File: src/rtl/mult_div_pkg.sv
// mult_div_pkg: shared state encoding, op codes and iteration count for mult_div_seq.
package mult_div_pkg;

    typedef enum logic [1:0] {IDLE, MULT, DIV, DONE} state_e;

    localparam logic OP_MULT    = 1'b0;
    localparam logic OP_DIV     = 1'b1;
    localparam int   ITERATIONS = 32;

    function automatic logic [31:0] abs32(input logic [31:0] x);
        return x[31] ? -x : x;
    endfunction

endpackage

File: src/rtl/mult_div_seq.sv
// mult_div_seq: sequential signed 32x32 multiply (radix-2 Booth) and divide (restoring),
// 32 iterations each, 64-bit hi/lo result held until the next successful operation.
module mult_div_seq
    import mult_div_pkg::*;
(
    input  logic        clk,
    input  logic        reset,
    input  logic        start,
    input  logic        op,
    input  logic [31:0] a_in,
    input  logic [31:0] b_in,
    output logic        busy,
    output logic        done,
    output logic        div_zero,
    output logic [31:0] hi_out,
    output logic [31:0] lo_out
);

    state_e      state_q;
    logic [4:0]  cnt_q;
    logic [32:0] u_q;
    logic [31:0] l_q;
    logic [31:0] m_q;
    logic        q_m1_q;
    logic        neg_q_q;
    logic        neg_r_q;
    logic        busy_q;
    logic        done_q;
    logic        dz_q;
    logic [31:0] hi_q;
    logic [31:0] lo_q;

    // u_q is the Booth upper partial product or the divide remainder; l_q is the
    // multiplier being shifted out or the dividend shifting into the quotient.
    logic [32:0] m_ext;
    logic [32:0] booth_sum;
    logic [32:0] shifted;
    logic [32:0] trial;
    logic        ge;
    logic [32:0] u_d;
    logic [31:0] l_d;
    logic [31:0] res_hi;
    logic [31:0] res_lo;

    always_comb begin
        m_ext     = {m_q[31], m_q};
        booth_sum = ({l_q[0], q_m1_q} == 2'b01) ? u_q + m_ext :
                    ({l_q[0], q_m1_q} == 2'b10) ? u_q - m_ext : u_q;
        shifted   = {u_q[31:0], l_q[31]};
        trial     = shifted - {1'b0, m_q};
        ge        = !trial[32];
        u_d       = (state_q == DIV) ? (ge ? trial : shifted) : {booth_sum[32], booth_sum[32:1]};
        l_d       = (state_q == DIV) ? {l_q[30:0], ge} : {booth_sum[0], l_q[31:1]};
        res_hi    = (state_q == DIV) ? (neg_r_q ? -u_d[31:0] : u_d[31:0]) : u_d[31:0];
        res_lo    = (state_q == DIV) ? (neg_q_q ? -l_d : l_d) : l_d;
    end

    always_ff @(posedge clk) begin
        if (reset) begin
            state_q <= IDLE;
            cnt_q   <= '0;
            u_q     <= '0;
            l_q     <= '0;
            m_q     <= '0;
            q_m1_q  <= 1'b0;
            neg_q_q <= 1'b0;
            neg_r_q <= 1'b0;
            busy_q  <= 1'b0;
            done_q  <= 1'b0;
            dz_q    <= 1'b0;
            hi_q    <= '0;
            lo_q    <= '0;
        end else begin
            case (state_q)
                IDLE: begin
                    cnt_q  <= '0;
                    done_q <= 1'b0;
                    dz_q   <= 1'b0;
                    if (start) begin
                        if (op == OP_DIV && b_in == '0) begin
                            state_q <= DONE;
                            done_q  <= 1'b1;
                            dz_q    <= 1'b1;
                        end else if (op == OP_DIV) begin
                            state_q <= DIV;
                            busy_q  <= 1'b1;
                            u_q     <= '0;
                            l_q     <= abs32(a_in);
                            m_q     <= abs32(b_in);
                            neg_q_q <= a_in[31] ^ b_in[31];
                            neg_r_q <= a_in[31];
                        end else begin
                            state_q <= MULT;
                            busy_q  <= 1'b1;
                            u_q     <= '0;
                            l_q     <= b_in;
                            m_q     <= a_in;
                            q_m1_q  <= 1'b0;
                        end
                    end
                end
                MULT, DIV: begin
                    u_q    <= u_d;
                    l_q    <= l_d;
                    q_m1_q <= l_q[0];
                    cnt_q  <= cnt_q + 5'd1;
                    if (cnt_q == 5'(ITERATIONS - 1)) begin
                        state_q <= DONE;
                        busy_q  <= 1'b0;
                        done_q  <= 1'b1;
                        hi_q    <= res_hi;
                        lo_q    <= res_lo;
                    end
                end
                default: begin
                    state_q <= IDLE;
                    done_q  <= 1'b0;
                    dz_q    <= 1'b0;
                end
            endcase
        end
    end

    assign busy     = busy_q;
    assign done     = done_q;
    assign div_zero = dz_q;
    assign hi_out   = hi_q;
    assign lo_out   = lo_q;

endmodule

File: config.mk
export PLATFORM = asap7
export DESIGN_NAME = mult_div_seq
export DESIGN_NICKNAME = d
export VERILOG_FILES = /design/src/rtl/mult_div_pkg.sv /design/src/rtl/mult_div_seq.sv
export SDC_FILE = /design/constraint.sdc
export NUM_CORES = 1
export LEC_CHECK = 0
export BUFFER_PORTS_ARGS = -buffer_cell BUFx2_ASAP7_75t_R
export CAP_MARGIN = 10
export CORE_AREA = 1.2 1.2 28.2 28.4
export CORNER = WC
export DETAILED_ROUTE_END_ITERATION = 10
export DIE_AREA = 0 0 29.4 29.6
export SLEW_MARGIN = 20
export SYNTH_ARGS = -nofsm -noshare
export SYNTH_HDL_FRONTEND = slang
export SYNTH_SLANG_ARGS = --single-unit
File: constraint.sdc
# times in ps, capacitances in fF
create_clock -name clk -period 1378 [get_ports clk]
set_input_delay 137.8 -clock clk [delete_from_list [all_inputs] [get_ports clk]]
set_output_delay 137.8 -clock clk [all_outputs]
set_load 10 [all_outputs]
After elaboration in Yosys (flattened, before gate mapping)
Cells that the tools add are included.
Word-level totals
  register bits after elaboration: 174
  bits in latches: 0
  RAM bits: 0
  memory bits (read-only): 0
  input bits: 68
  output and inout bits: 67
  word-level logic and storage cells: 83
  memories: 0
Operators by class
  add/subtract/negate cells: 8
  multipliers: 0
  divide/modulo/power cells: 0
  $lt $le $gt $ge: 0
  eq/ne operators: 9
  shifts and indexed selects: 0
  muxes and demuxes: 38
  bitwise gates (word level): 2
  reductions and logical operators: 13
Operators with widths (count)
  $mux 32: 11
  $mux 33: 6
  $neg 32->32: 4
  $pmux 33 s2: 1
  $pmux 32 s2: 1
  $add 33x33->33: 1
  $sub 33x32->33: 1
  $sub 33x33->33: 1
  $logic_not 32->1: 1
  $reduce_and 4->1: 3
  $pmux 5 s2: 1
  $mux 1: 9
  $mux 2: 4
  $ne 2x2->1 const B: 4
  $pmux 1 s2: 4
  $reduce_and 3->1: 2
  $add 5x1->5 const B: 1
  $eq 5x5->1 const B: 1
  $eq 2x1->1 const B: 2
  $eq 2x2->1 const B: 2
  $pmux 2 s2: 1
  $reduce_and 2->1: 2
  $logic_not 2->1: 1
  $reduce_bool 2->1: 1
  other kinds (5): 5

Longest topological paths before layout
Gate-level depths: netlist (run 1).
  depth after elaboration: 7
  depth in mapped cells: 20

Worst setup path after synthesis (run 1)
No wires, ideal clock.
  kind: in2reg
  start: in b_in[0]
  end: reg l_q[10]
  setup time: 8.5 ps
  arrival: 978.3 ps
  data required time: 1369.5 ps
  path slack: 391.2 ps
  stages on the path: 15
  buffers on the path: 2
  cells stage by stage: OR5x1 -> OR4x1 -> OR3x1 -> OR4x1 -> OR4x1 -> OR3x1 -> OR2x2 -> OR5x1 -> OR3x1 -> AND2x2 -> BUFx3 -> OA211x2 -> OR3x1 -> OA211x2 -> BUFx2
On the way
  cells in the longest elaborated chain, start to end: 4
Ends and longest elaborated chain
  start, declared: line mult_div_seq.sv:11  | input logic [31:0] b_in,
  $logic_not 32->1: line mult_div_seq.sv:80  | if (op == OP_DIV && b_in == '0) begin
  $logic_and 1x1->1: line mult_div_seq.sv:80
  $ne 2x2->1 (no source line)
  $reduce_and 3->1 (no source line)
  end signal, assigned: line mult_div_seq.sv:88  | l_q <= abs32(a_in);
  end signal, assigned: line mult_div_seq.sv:96  | l_q <= b_in;
  end signal, assigned: line mult_div_seq.sv:104  | l_q <= l_d;
  end, declared: line mult_div_seq.sv:22  | logic [31:0] l_q;
No other way between the ends.
A chain may end at the register's enable or synchronous reset.

Worst setup path in the final report (run 1)
  start: reg m_q[0]
  end: reg hi_q[30] (netlist: hi_out[30])
On the way
  cells in the longest elaborated chain, start to end: 7
  elaborated cells on any way between the ends: 10
Ends and longest elaborated chain
  start, declared: line mult_div_seq.sv:23  | logic [31:0] m_q;
  start signal, assigned: line mult_div_seq.sv:89  | m_q <= abs32(b_in);
  start signal, assigned: line mult_div_seq.sv:97  | m_q <= a_in;
  $sub 33x33->33: line mult_div_seq.sv:48  | ({l_q[0], q_m1_q} == 2'b10) ? u_q - m_ext : u_q;
  $mux 33: line mult_div_seq.sv:48
  $mux 33: line mult_div_seq.sv:47  | booth_sum = ({l_q[0], q_m1_q} == 2'b01) ? u_q + m_ext :
  $mux 33 *: line mult_div_seq.sv:52  | u_d = (state_q == DIV) ? (ge ? trial : shifted) : {booth_sum[32], booth_sum[32:1]};
  $neg 32->32: line mult_div_seq.sv:54  | res_hi = (state_q == DIV) ? (neg_r_q ? -u_d[31:0] : u_d[31:0]) : u_d[31:0];
  $mux 32: line mult_div_seq.sv:54
  $mux 32 *: line mult_div_seq.sv:54
  end signal, assigned: line mult_div_seq.sv:111  | hi_q <= res_hi;
  end, declared: line mult_div_seq.sv:30  | logic [31:0] hi_q;
Every way passes the cells marked *; elsewhere a longest branch is shown, timed or not.

==> qor.yml, run 1 <==
cts_buffers: 17
first_pass_iters: 6
maxSlewHeadroom: 0.259
yosysWarnings: 1
drive_gt1_frac: 0.401
cp_slowest_cell: "XNOR2x2"
clkTransAtPathRegs_ps: 23
nNetsFinal: 2847
rsz0062_at_grt: "false"
regToRegSetupSlack_ps: 213
die_h_um: 29.6
required_ps: 1486
setup_viol: 0
grt_pass1_vias: 23745
synthCells: 2808
via_count: 27657
hp-class: "input port to register"
cp_cell_sequence: "INVx1, AND2x2, FAx1, MAJx2, OA211x2, OAI21x1, NAND3x1, AOI221x1, XNOR2x2, BUFx2, OR3x1, OA211x2, AND3x1, NAND2x1, OR5x1, OA211x2, OA31x2"
async_reset_ff_frac: 0
layout_min_cycle_time_ps: 1165
cts_buffer_depth: 2
synth_nets: 2879
cts.sinks: 174
internal-power_w: 0.000903
synthToLayoutAreaGrowth_pct: 3.84
syn_avg_cell_area_um2: 0.115
yosysTopAreaCell: "DFFHQNx1"
r2r-start: "m_q[0]"
grt_util_all_layers: 0.132
min_period_over_period: 0.846
clk_latency_ps: 118
pwr-share-comb: 0.802
core-area_um2: 728
power_leakage_nw: 4220
vias_per_cell: 9.10
wl_m4_um: 1110
crit_top_cell: "OA211x2"
drtIter0Drc: 827
drv_slew: 0
p_seq_frac: 0.123
wl_m2_um: 3760
critPathMaxFanout: 31
setup_slack_ps: 213
grt_pass1_wl_um: 14300
detail-route-antenna-nets: 0
finClkSkew_ps: 11.2
cp-end-kind: "register"
holdBufCountCts: 0
drv_cap: 0
dp_slack_ps: 226
cts_tree: "built"
drc: 0
yosysSeqAreaShare: 0.157
criticalPathCategory: "register to register"
crit_cells: 17
rr_endpoint: "hi_out[30]"
fmaxAchievable_mhz: 858
yosys-top-cells-count: "BUFx2, AO21x1, AND2x2, INVx1, XNOR2x2"
reg2regPathDepth: 17
root_buffer: "BUFx8"
yosysMostFrequentCell: "BUFx2"
grt_max_degree: 50
p_sw_frac: 0.497
numPortBuffers: 134
initial_utilization: 0.445
cts_resized: 0
globalplace.congestion: 0.637
power_density_nw_per_um2: 5370
finalWirelength_um: 9950
startpoint: "m_q[0]"
crit_end: "hi_out[30]"
vdd_drop_max_mv: 2.35
p_sw_w: 0.000897
startpoint_type: "register"
postCtsSetupBuffers: 0
cpLargestDelayFamily: "simple AND/OR/NAND/NOR gates"
synth_seq_cells: 174
antennaDiodeCount: 0
dpl.hpwl_um: 7750
worst_slew_pin_slew_ps: 237
worst-path-buf-inv: 2
cp_slowest_stage_delay_ps: 140
synth_ff_type: "DFFHQNx1"
yosysUniqueCellTypes: 41
outcome: "finished, final reports clean"
wl_m3_um: 4810
synthesis.area_um2: 323
hold_viol: 0
io_pins: 135
pwr-share-clk: 0.075
route.detailed.wl_per_inst_um: 3.27
post-place-cells: 3002
layout.cells.non_filler: 3040
synth_area_leaders: "DFFHQNx1, XNOR2x2, AO21x1"
die_x_um: 29.4
htree_levels: 4
fin_tns_setup_ps: 0
dieArea_um2: 870
core.rowCount: 100
overflow: 0
synth_top_area_share: 0.157
crit_arrival_ps: 1273
[flip-flops by register name (all words and copies together) (netlist names)]
name      count
busy          1
cnt_q         5
div_zero      1
done          1
hi_out       32
l_q          32
lo_out       32
m_q          32
neg_q_q       1
neg_r_q       1
q_m1_q        1
state_q       2
u_q          33
[how the worst min path moves through the flow]
stage                           from         end  slack (ps)  cells after the start
after floorplan           hi_out[12]  hi_out[12]          82                      1
after global placement     lo_out[5]   lo_out[5]          85                      1
after detailed placement   hi_out[3]   hi_out[3]          85                      1
after CTS                      reset     u_q[28]          79                      2
after global routing           reset     u_q[28]          81                      2
final                          reset     u_q[28]          77                      2
[routing by layer]
metal	share of wire	track usage	vias to the layer above
M6	0.00010	0	0
M3	0.48	0.270	2127
M7	0	0	-
M2	0.38	0.313	15363
M1	-	-	9992
M5	0.027	0.0273	2
M4	0.11	0.0275	173
[per-stage QoR]
| stage | utilization | area, µm² | total power (W) | hold WS (ps) |
|---|---|---|---|---|
| 6_report | 0.462 | 336 | 0.00180 | 77.3 |
| 2_1_floorplan | - | 323 | 0.00146 | 82.4 |
| 3_3_place_gp | 0.450 | 327 | 0.00163 | 85.4 |
| 4_1_cts | 0.460 | 335 | 0.00178 | 78.6 |
| 5_1_grt | 0.462 | 336 | 0.00185 | 80.5 |
| 3_5_place_dp | 0.450 | 327 | 0.00164 | 85.3 |
[cell families after synthesis]
logic type                 Yosys count  synth area share
and+or+nand+nor                   1013             0.289
AOI/OAI and AO/OA                  911             0.340
buffers and inverters              434            0.0809
xor gates and xnor gates           223             0.111
DFF                                174             0.157
adders and majority gates           53            0.0222
[power groups by stage]
stage	registers, W	clock network (W)	logic (W)
detailed placement	0.000224	0	0.00141
global route	0.000223	0.000139	0.00149
finish	0.000222	0.000135	0.00145
CTS	0.000220	0.000135	0.00142
floorplan	0.000186	0	0.00128
global placement	0.000223	0	0.00141
[layout by cell type, fill, tap and decap left out, types with 6 or more instances in the layout]
cell	synthesis	layout
NOR2x1	108	108
AOI211x1	72	72
AO32x1	31	31
BUFx16f	0	16
OR5x1	14	14
BUFx2	236	175
AO221x1	30	30
BUFx3	7	7
NAND2x1	184	184
AND2x2	192	192
AOI221x1	12	12
OR4x1	28	28
XNOR2x2	190	190
MAJx2	50	50
OR2x2	78	78
OA211x2	146	146
AND3x1	139	139
OAI21x1	66	66
AOI22x1	10	10
DFFHQNx1	174	172
OA22x2	7	7
AO22x1	47	47
AND4x1	47	47
OR3x1	163	163
XOR2x2	33	33
AO211x2	6	6
OA21x2	145	145
AO31x2	17	17
NAND3x1	18	18
AO21x1	219	219
INVx1	191	188
AND5x1	20	20
AOI21x1	68	68
OAI22x1	11	11
OA31x2	13	13
NOR3x1	21	21
[layout make-up]
type | count | area, µm²
clock buffers | 22 | 6.21
clock inverters | 10 | 1.71
fillers | 3837 | 392
inverters | 191 | 8.41
multi-input cells | 2200 | 247
flip-flops and latches | 174 | 50.8
well taps | 251 | 7.32
repair buffers | 192 | 14.9
No activity file was read; power rests on OpenSTA's default activity.
==> run 2: changes to the inputs <==
==> constraint.sdc (replaced) <==
# times in ps, capacitances in fF
create_clock -name clk -period 1130 [get_ports clk]
set_input_delay 113 -clock clk [delete_from_list [all_inputs] [get_ports clk]]
set_output_delay 113 -clock clk [all_outputs]
set_load 10 [all_outputs]
==> qor.yml, run 2 (synthesis gave the netlist of run 1 again) <==
outcome: "finished, final reports clean"
grt_max_degree: 55
finClkSkew_ps: 11.1
dieArea_um2: 870
fin_util: 0.471
required_ps: 1236
grt_pass1_wl_um: 14600
postCtsSetupBuffers: 0
clk_latency_ps: 118
htree_levels: 4
clkTransAtPathRegs_ps: 22
initial_utilization: 0.445
drive_gt1_frac: 0.416
cts.sinks: 174
layout_min_cycle_time_ps: 1055
hold_viol: 0
final-seq-area_um2: 50.8
globalplace.congestion: 0.658
rsz0062_at_grt: "false"
io_pins: 135
cp-end-kind: "register"
hp-start: "reset"
critPathMaxFanout: 15
power_density_nw_per_um2: 6590
nNetsFinal: 2922
cts_buffer_depth: 2
core.rowCount: 100
route.detailed.wl_per_inst_um: 3.24
fill_cells: 3848
multi_input_area_um2: 247
largest_register_ffs: 33
die_h_um: 29.6
criticalPathCategory: "register to register"
layout_common_cells: "BUFx2, AO21x1, AND2x2"
drv_cap: 0
maxSlewHeadroom: 0.228
via_count: 28223
setup_viol: 0
drtIter0Drc: 769
fin_tns_setup_ps: 0
final_area_um2: 342
cts_tree: "built"
largest-register: "u_q"
holdWs_ps: 57.1
startpoint_type: "register"
drc: 0
startpoint: "m_q[0]"
root_buffer: "BUFx8"
synthToLayoutAreaGrowth_pct: 5.86
overflow: 0
first_pass_iters: 4
grt_pass1_vias: 24264
r2r-start: "m_q[0]"
cts_resized: 0
drv_slew: 0
core-area_um2: 728
vias_per_cell: 9.06
finalWirelength_um: 10100
crit_arrival_ps: 1161
fmaxAchievable_mhz: 948
numPortBuffers: 134
die_x_um: 29.4
holdBufCountCts: 0
cts_buffers: 17
vdd_drop_max_mv: 3.11
detail-route-antenna-nets: 0
dpl.hpwl_um: 7940
worst_slew_pin_slew_ps: 247
antennaDiodeCount: 0
grt_util_all_layers: 0.134
layout_commonest_cell: "BUFx2"
placed_cell_area_um2: 333
p_total_w: 0.00226
power_leakage_nw: 4370
hp-class: "input port to register"
min_period_over_period: 0.933
==> run 2: cell count changes in the layout (fill, tap and decap cells not counted) <==
cell,change
BUFx5,+1
BUFx6f,+6
INVx5,-5
BUFx3,-2
CKINVDCx8,-1
BUFx2,+72
BUFx10,+1
BUFx24,+3
INVx3,+2
BUFx4f,-3
==> run 2: metrics by stage <==
| stage | setup WS (ps) | cells |
|---|---|---|
| 5_1_grt | 58.7 | 3114 |
| 3_3_place_gp | 71.3 | 3081 |
| 3_5_place_dp | 65.2 | 3081 |
| 4_1_cts | 93.6 | 3112 |
| 6_report | 75.3 | 3114 |
| 2_1_floorplan | 168 | 2808 |
==> run 2: layout make-up <==
class / instances / area share
Clock buffer: 25 / 0.0222
Clock inverter: 6 / 0.00298
Inverter: 191 / 0.0246
Multi-Input combinational cell: 2200 / 0.720
Sequential cell: 174 / 0.148
Tap cell: 251 / 0.0214
Timing Repair Buffer: 267 / 0.0605
==> run 2: path summary, 6_finish.rpt <==
path / slack, ps / endpoint / cells past startpoint
worst max-delay path: 75 / hi_out[30] / 17
worst min-delay path: 57 / u_q[28] / 2
worst max register to register: 75 / hi_out[30] / 17
worst min register to register: 85 / hi_out[2] / 1
==> run 2: report_power, final <==
part           leakage (nW)  switching (W)  total (W)  internal (W)
Combinational          3730       0.000996    0.00183      0.000832
Clock                   177      0.0000645   0.000181      0.000117
Sequential              457      0.0000452   0.000245      0.000199
Total                  4370        0.00111    0.00226       0.00115
==> run 2: layer usage <==
metal | vias to the layer above | routed length (µm) | global-route usage
M1 | 10141 | - | -
M2 | 15609 | 3740 | 0.320
M3 | 2289 | 4880 | 0.274
M4 | 184 | 1230 | 0.0320
M5 | 0 | 241 | 0.0235
M6 | 0 | 0 | 0
M7 | - | 0 | 0
==> run 2: critical path, cell delays in order, from the launching register on <==
cell and delay, ps:
DFFHQNx1 79, INVx1 30, AND2x2 41, FAx1 57, MAJx2 59, OA211x2 52
OAI21x1 21, NAND3x1 43, AOI221x1 65, XNOR2x2 102, BUFx6f 61, OR4x1 33
AND3x1 67, NAND3x1 34, OR3x1 61, OR5x1 123, OA211x2 68, OA31x2 37
==> run 3: changes to the inputs <==
--- a/config.mk
+++ b/config.mk
@@ -11,6 +11,8 @@
 export CORNER = WC
 export DETAILED_ROUTE_END_ITERATION = 10
 export DIE_AREA = 0 0 29.4 29.6
+export RECOVER_POWER = 100
+export SKIP_LAST_GASP = 1
 export SLEW_MARGIN = 20
 export SYNTH_ARGS = -nofsm -noshare
 export SYNTH_HDL_FRONTEND = slang
==> qor.yml, run 3 (synthesis gave the netlist of run 1 again) <==
power_density_nw_per_um2: 6590
io_pins: 135
dieArea_um2: 870
outcome: "finished, violations left"
largest_register_ffs: 33
worst_slew_pin_slew_ps: 346
cts_tree: "built"
layout_commonest_cell: "BUFx2"
cts.sinks: 174
drtIter0Drc: 738
critPathMaxFanout: 42
grt_util_all_layers: 0.134
failed_checks: "slew limit"
vdd_drop_max_mv: 2.92
route.detailed.wl_per_inst_um: 3.24
clk_latency_ps: 119
holdBufCountCts: 0
grt_pass1_wl_um: 14600
startpoint_type: "register"
overflow: 0
root_buffer: "BUFx8"
maxSlewHeadroom: -0.0815
globalplace.congestion: 0.658
final_area_um2: 342
setup_viol: 0
fin_util: 0.470
multi_input_area_um2: 247
drive_gt1_frac: 0.416
postCtsSetupBuffers: 0
final-seq-area_um2: 50.8
placed_cell_area_um2: 333
fin_tns_setup_ps: 0
antennaDiodeCount: 0
hold_viol: 0
die_h_um: 29.6
vias_per_cell: 9.04
core.rowCount: 100
required_ps: 1230
cts_buffer_depth: 2
fill_cells: 3855
hp-class: "input port to register"
drv_slew: 43
drv_cap: 0
dpl.hpwl_um: 7940
holdWs_ps: 57.6
layout_common_cells: "BUFx2, AO21x1, AND2x2"
min_period_over_period: 0.959
crit_arrival_ps: 1184
dp_slack_ps: 65.2
cts_buffers: 17
numPortBuffers: 134
core-area_um2: 728
finClkSkew_ps: 12.0
setup_slack_ps: 46.7
power_leakage_nw: 4350
grt_max_degree: 55
criticalPathCategory: "register to register"
drc: 0
rsz0062_at_grt: "false"
fmaxAchievable_mhz: 923
grt_pass1_vias: 24264
first_pass_iters: 4
detail-route-antenna-nets: 0
cp-end-kind: "register"
layout_min_cycle_time_ps: 1083
synthToLayoutAreaGrowth_pct: 5.69
cts_resized: 0
nNetsFinal: 2922
initial_utilization: 0.445
htree_levels: 4
largest-register: "u_q"
via_count: 28154
clkTransAtPathRegs_ps: 22
finalWirelength_um: 10100
die_x_um: 29.4
==> run 3: cell count changes in the layout (fill, tap and decap cells not counted) <==
cell      change
DFFHQNx1      +1
BUFx6f        -5
NAND2x1       +1
BUFx5         -1
DFFHQNx2      -1
BUFx3         -4
BUFx2        +10
NAND2x2       -1
==> run 3: per-layer routing <==
| layer | up-vias | track usage | wire length, µm |
|---|---|---|---|
| M7 | - | 0 | 0 |
| M6 | 0 | 0 | 2 |
| M5 | 2 | 0.0235 | 241 |
| M4 | 183 | 0.0320 | 1210 |
| M3 | 2273 | 0.274 | 4870 |
| M2 | 15555 | 0.320 | 3770 |
| M1 | 10141 | - | - |
==> run 3: worst paths after layout <==
kind,startpoint,endpoint,slack [ps],cells after the start
min,reset,u_q[28],58,2
max,state_q[0],lo_out[7],47,8
min reg2reg,hi_out[2],hi_out[2],85,1
max reg2reg,state_q[0],lo_out[7],47,8
==> run 3: layout make-up <==
type                    instances  area share
multi-input cells            2200       0.721
clock buffers                  25      0.0223
inverters                     191      0.0246
repair buffers                267      0.0593
clock inverters                 6     0.00299
flip-flops and latches        174       0.148
well taps                     251      0.0214
==> run 3: where the power goes <==
part | leakage (nW) | internal [W] | switching [W]
combinational | 3720 | 0.000828 | 0.000995
sequential | 456 | 0.000199 | 0.0000452
clock | 177 | 0.000117 | 0.0000643
==> run 3: critical path: stages, from the launching register on <==
cell and delay (ps):
DFFHQNx1 172, NAND2x1 102, BUFx2 168, NAND2x1 136, NAND2x1 150, BUFx2 123, BUFx2 96, AO21x1 49
AOI21x1 16
==> run 3: metrics by stage <==
stage | instances | power (W)
final | 3114 | 0.00225
after global routing | 3114 | 0.00231
after CTS | 3112 | 0.00222
after detailed placement | 3081 | 0.00204
after global placement | 3081 | 0.00203
after floorplan | 2808 | 0.00178
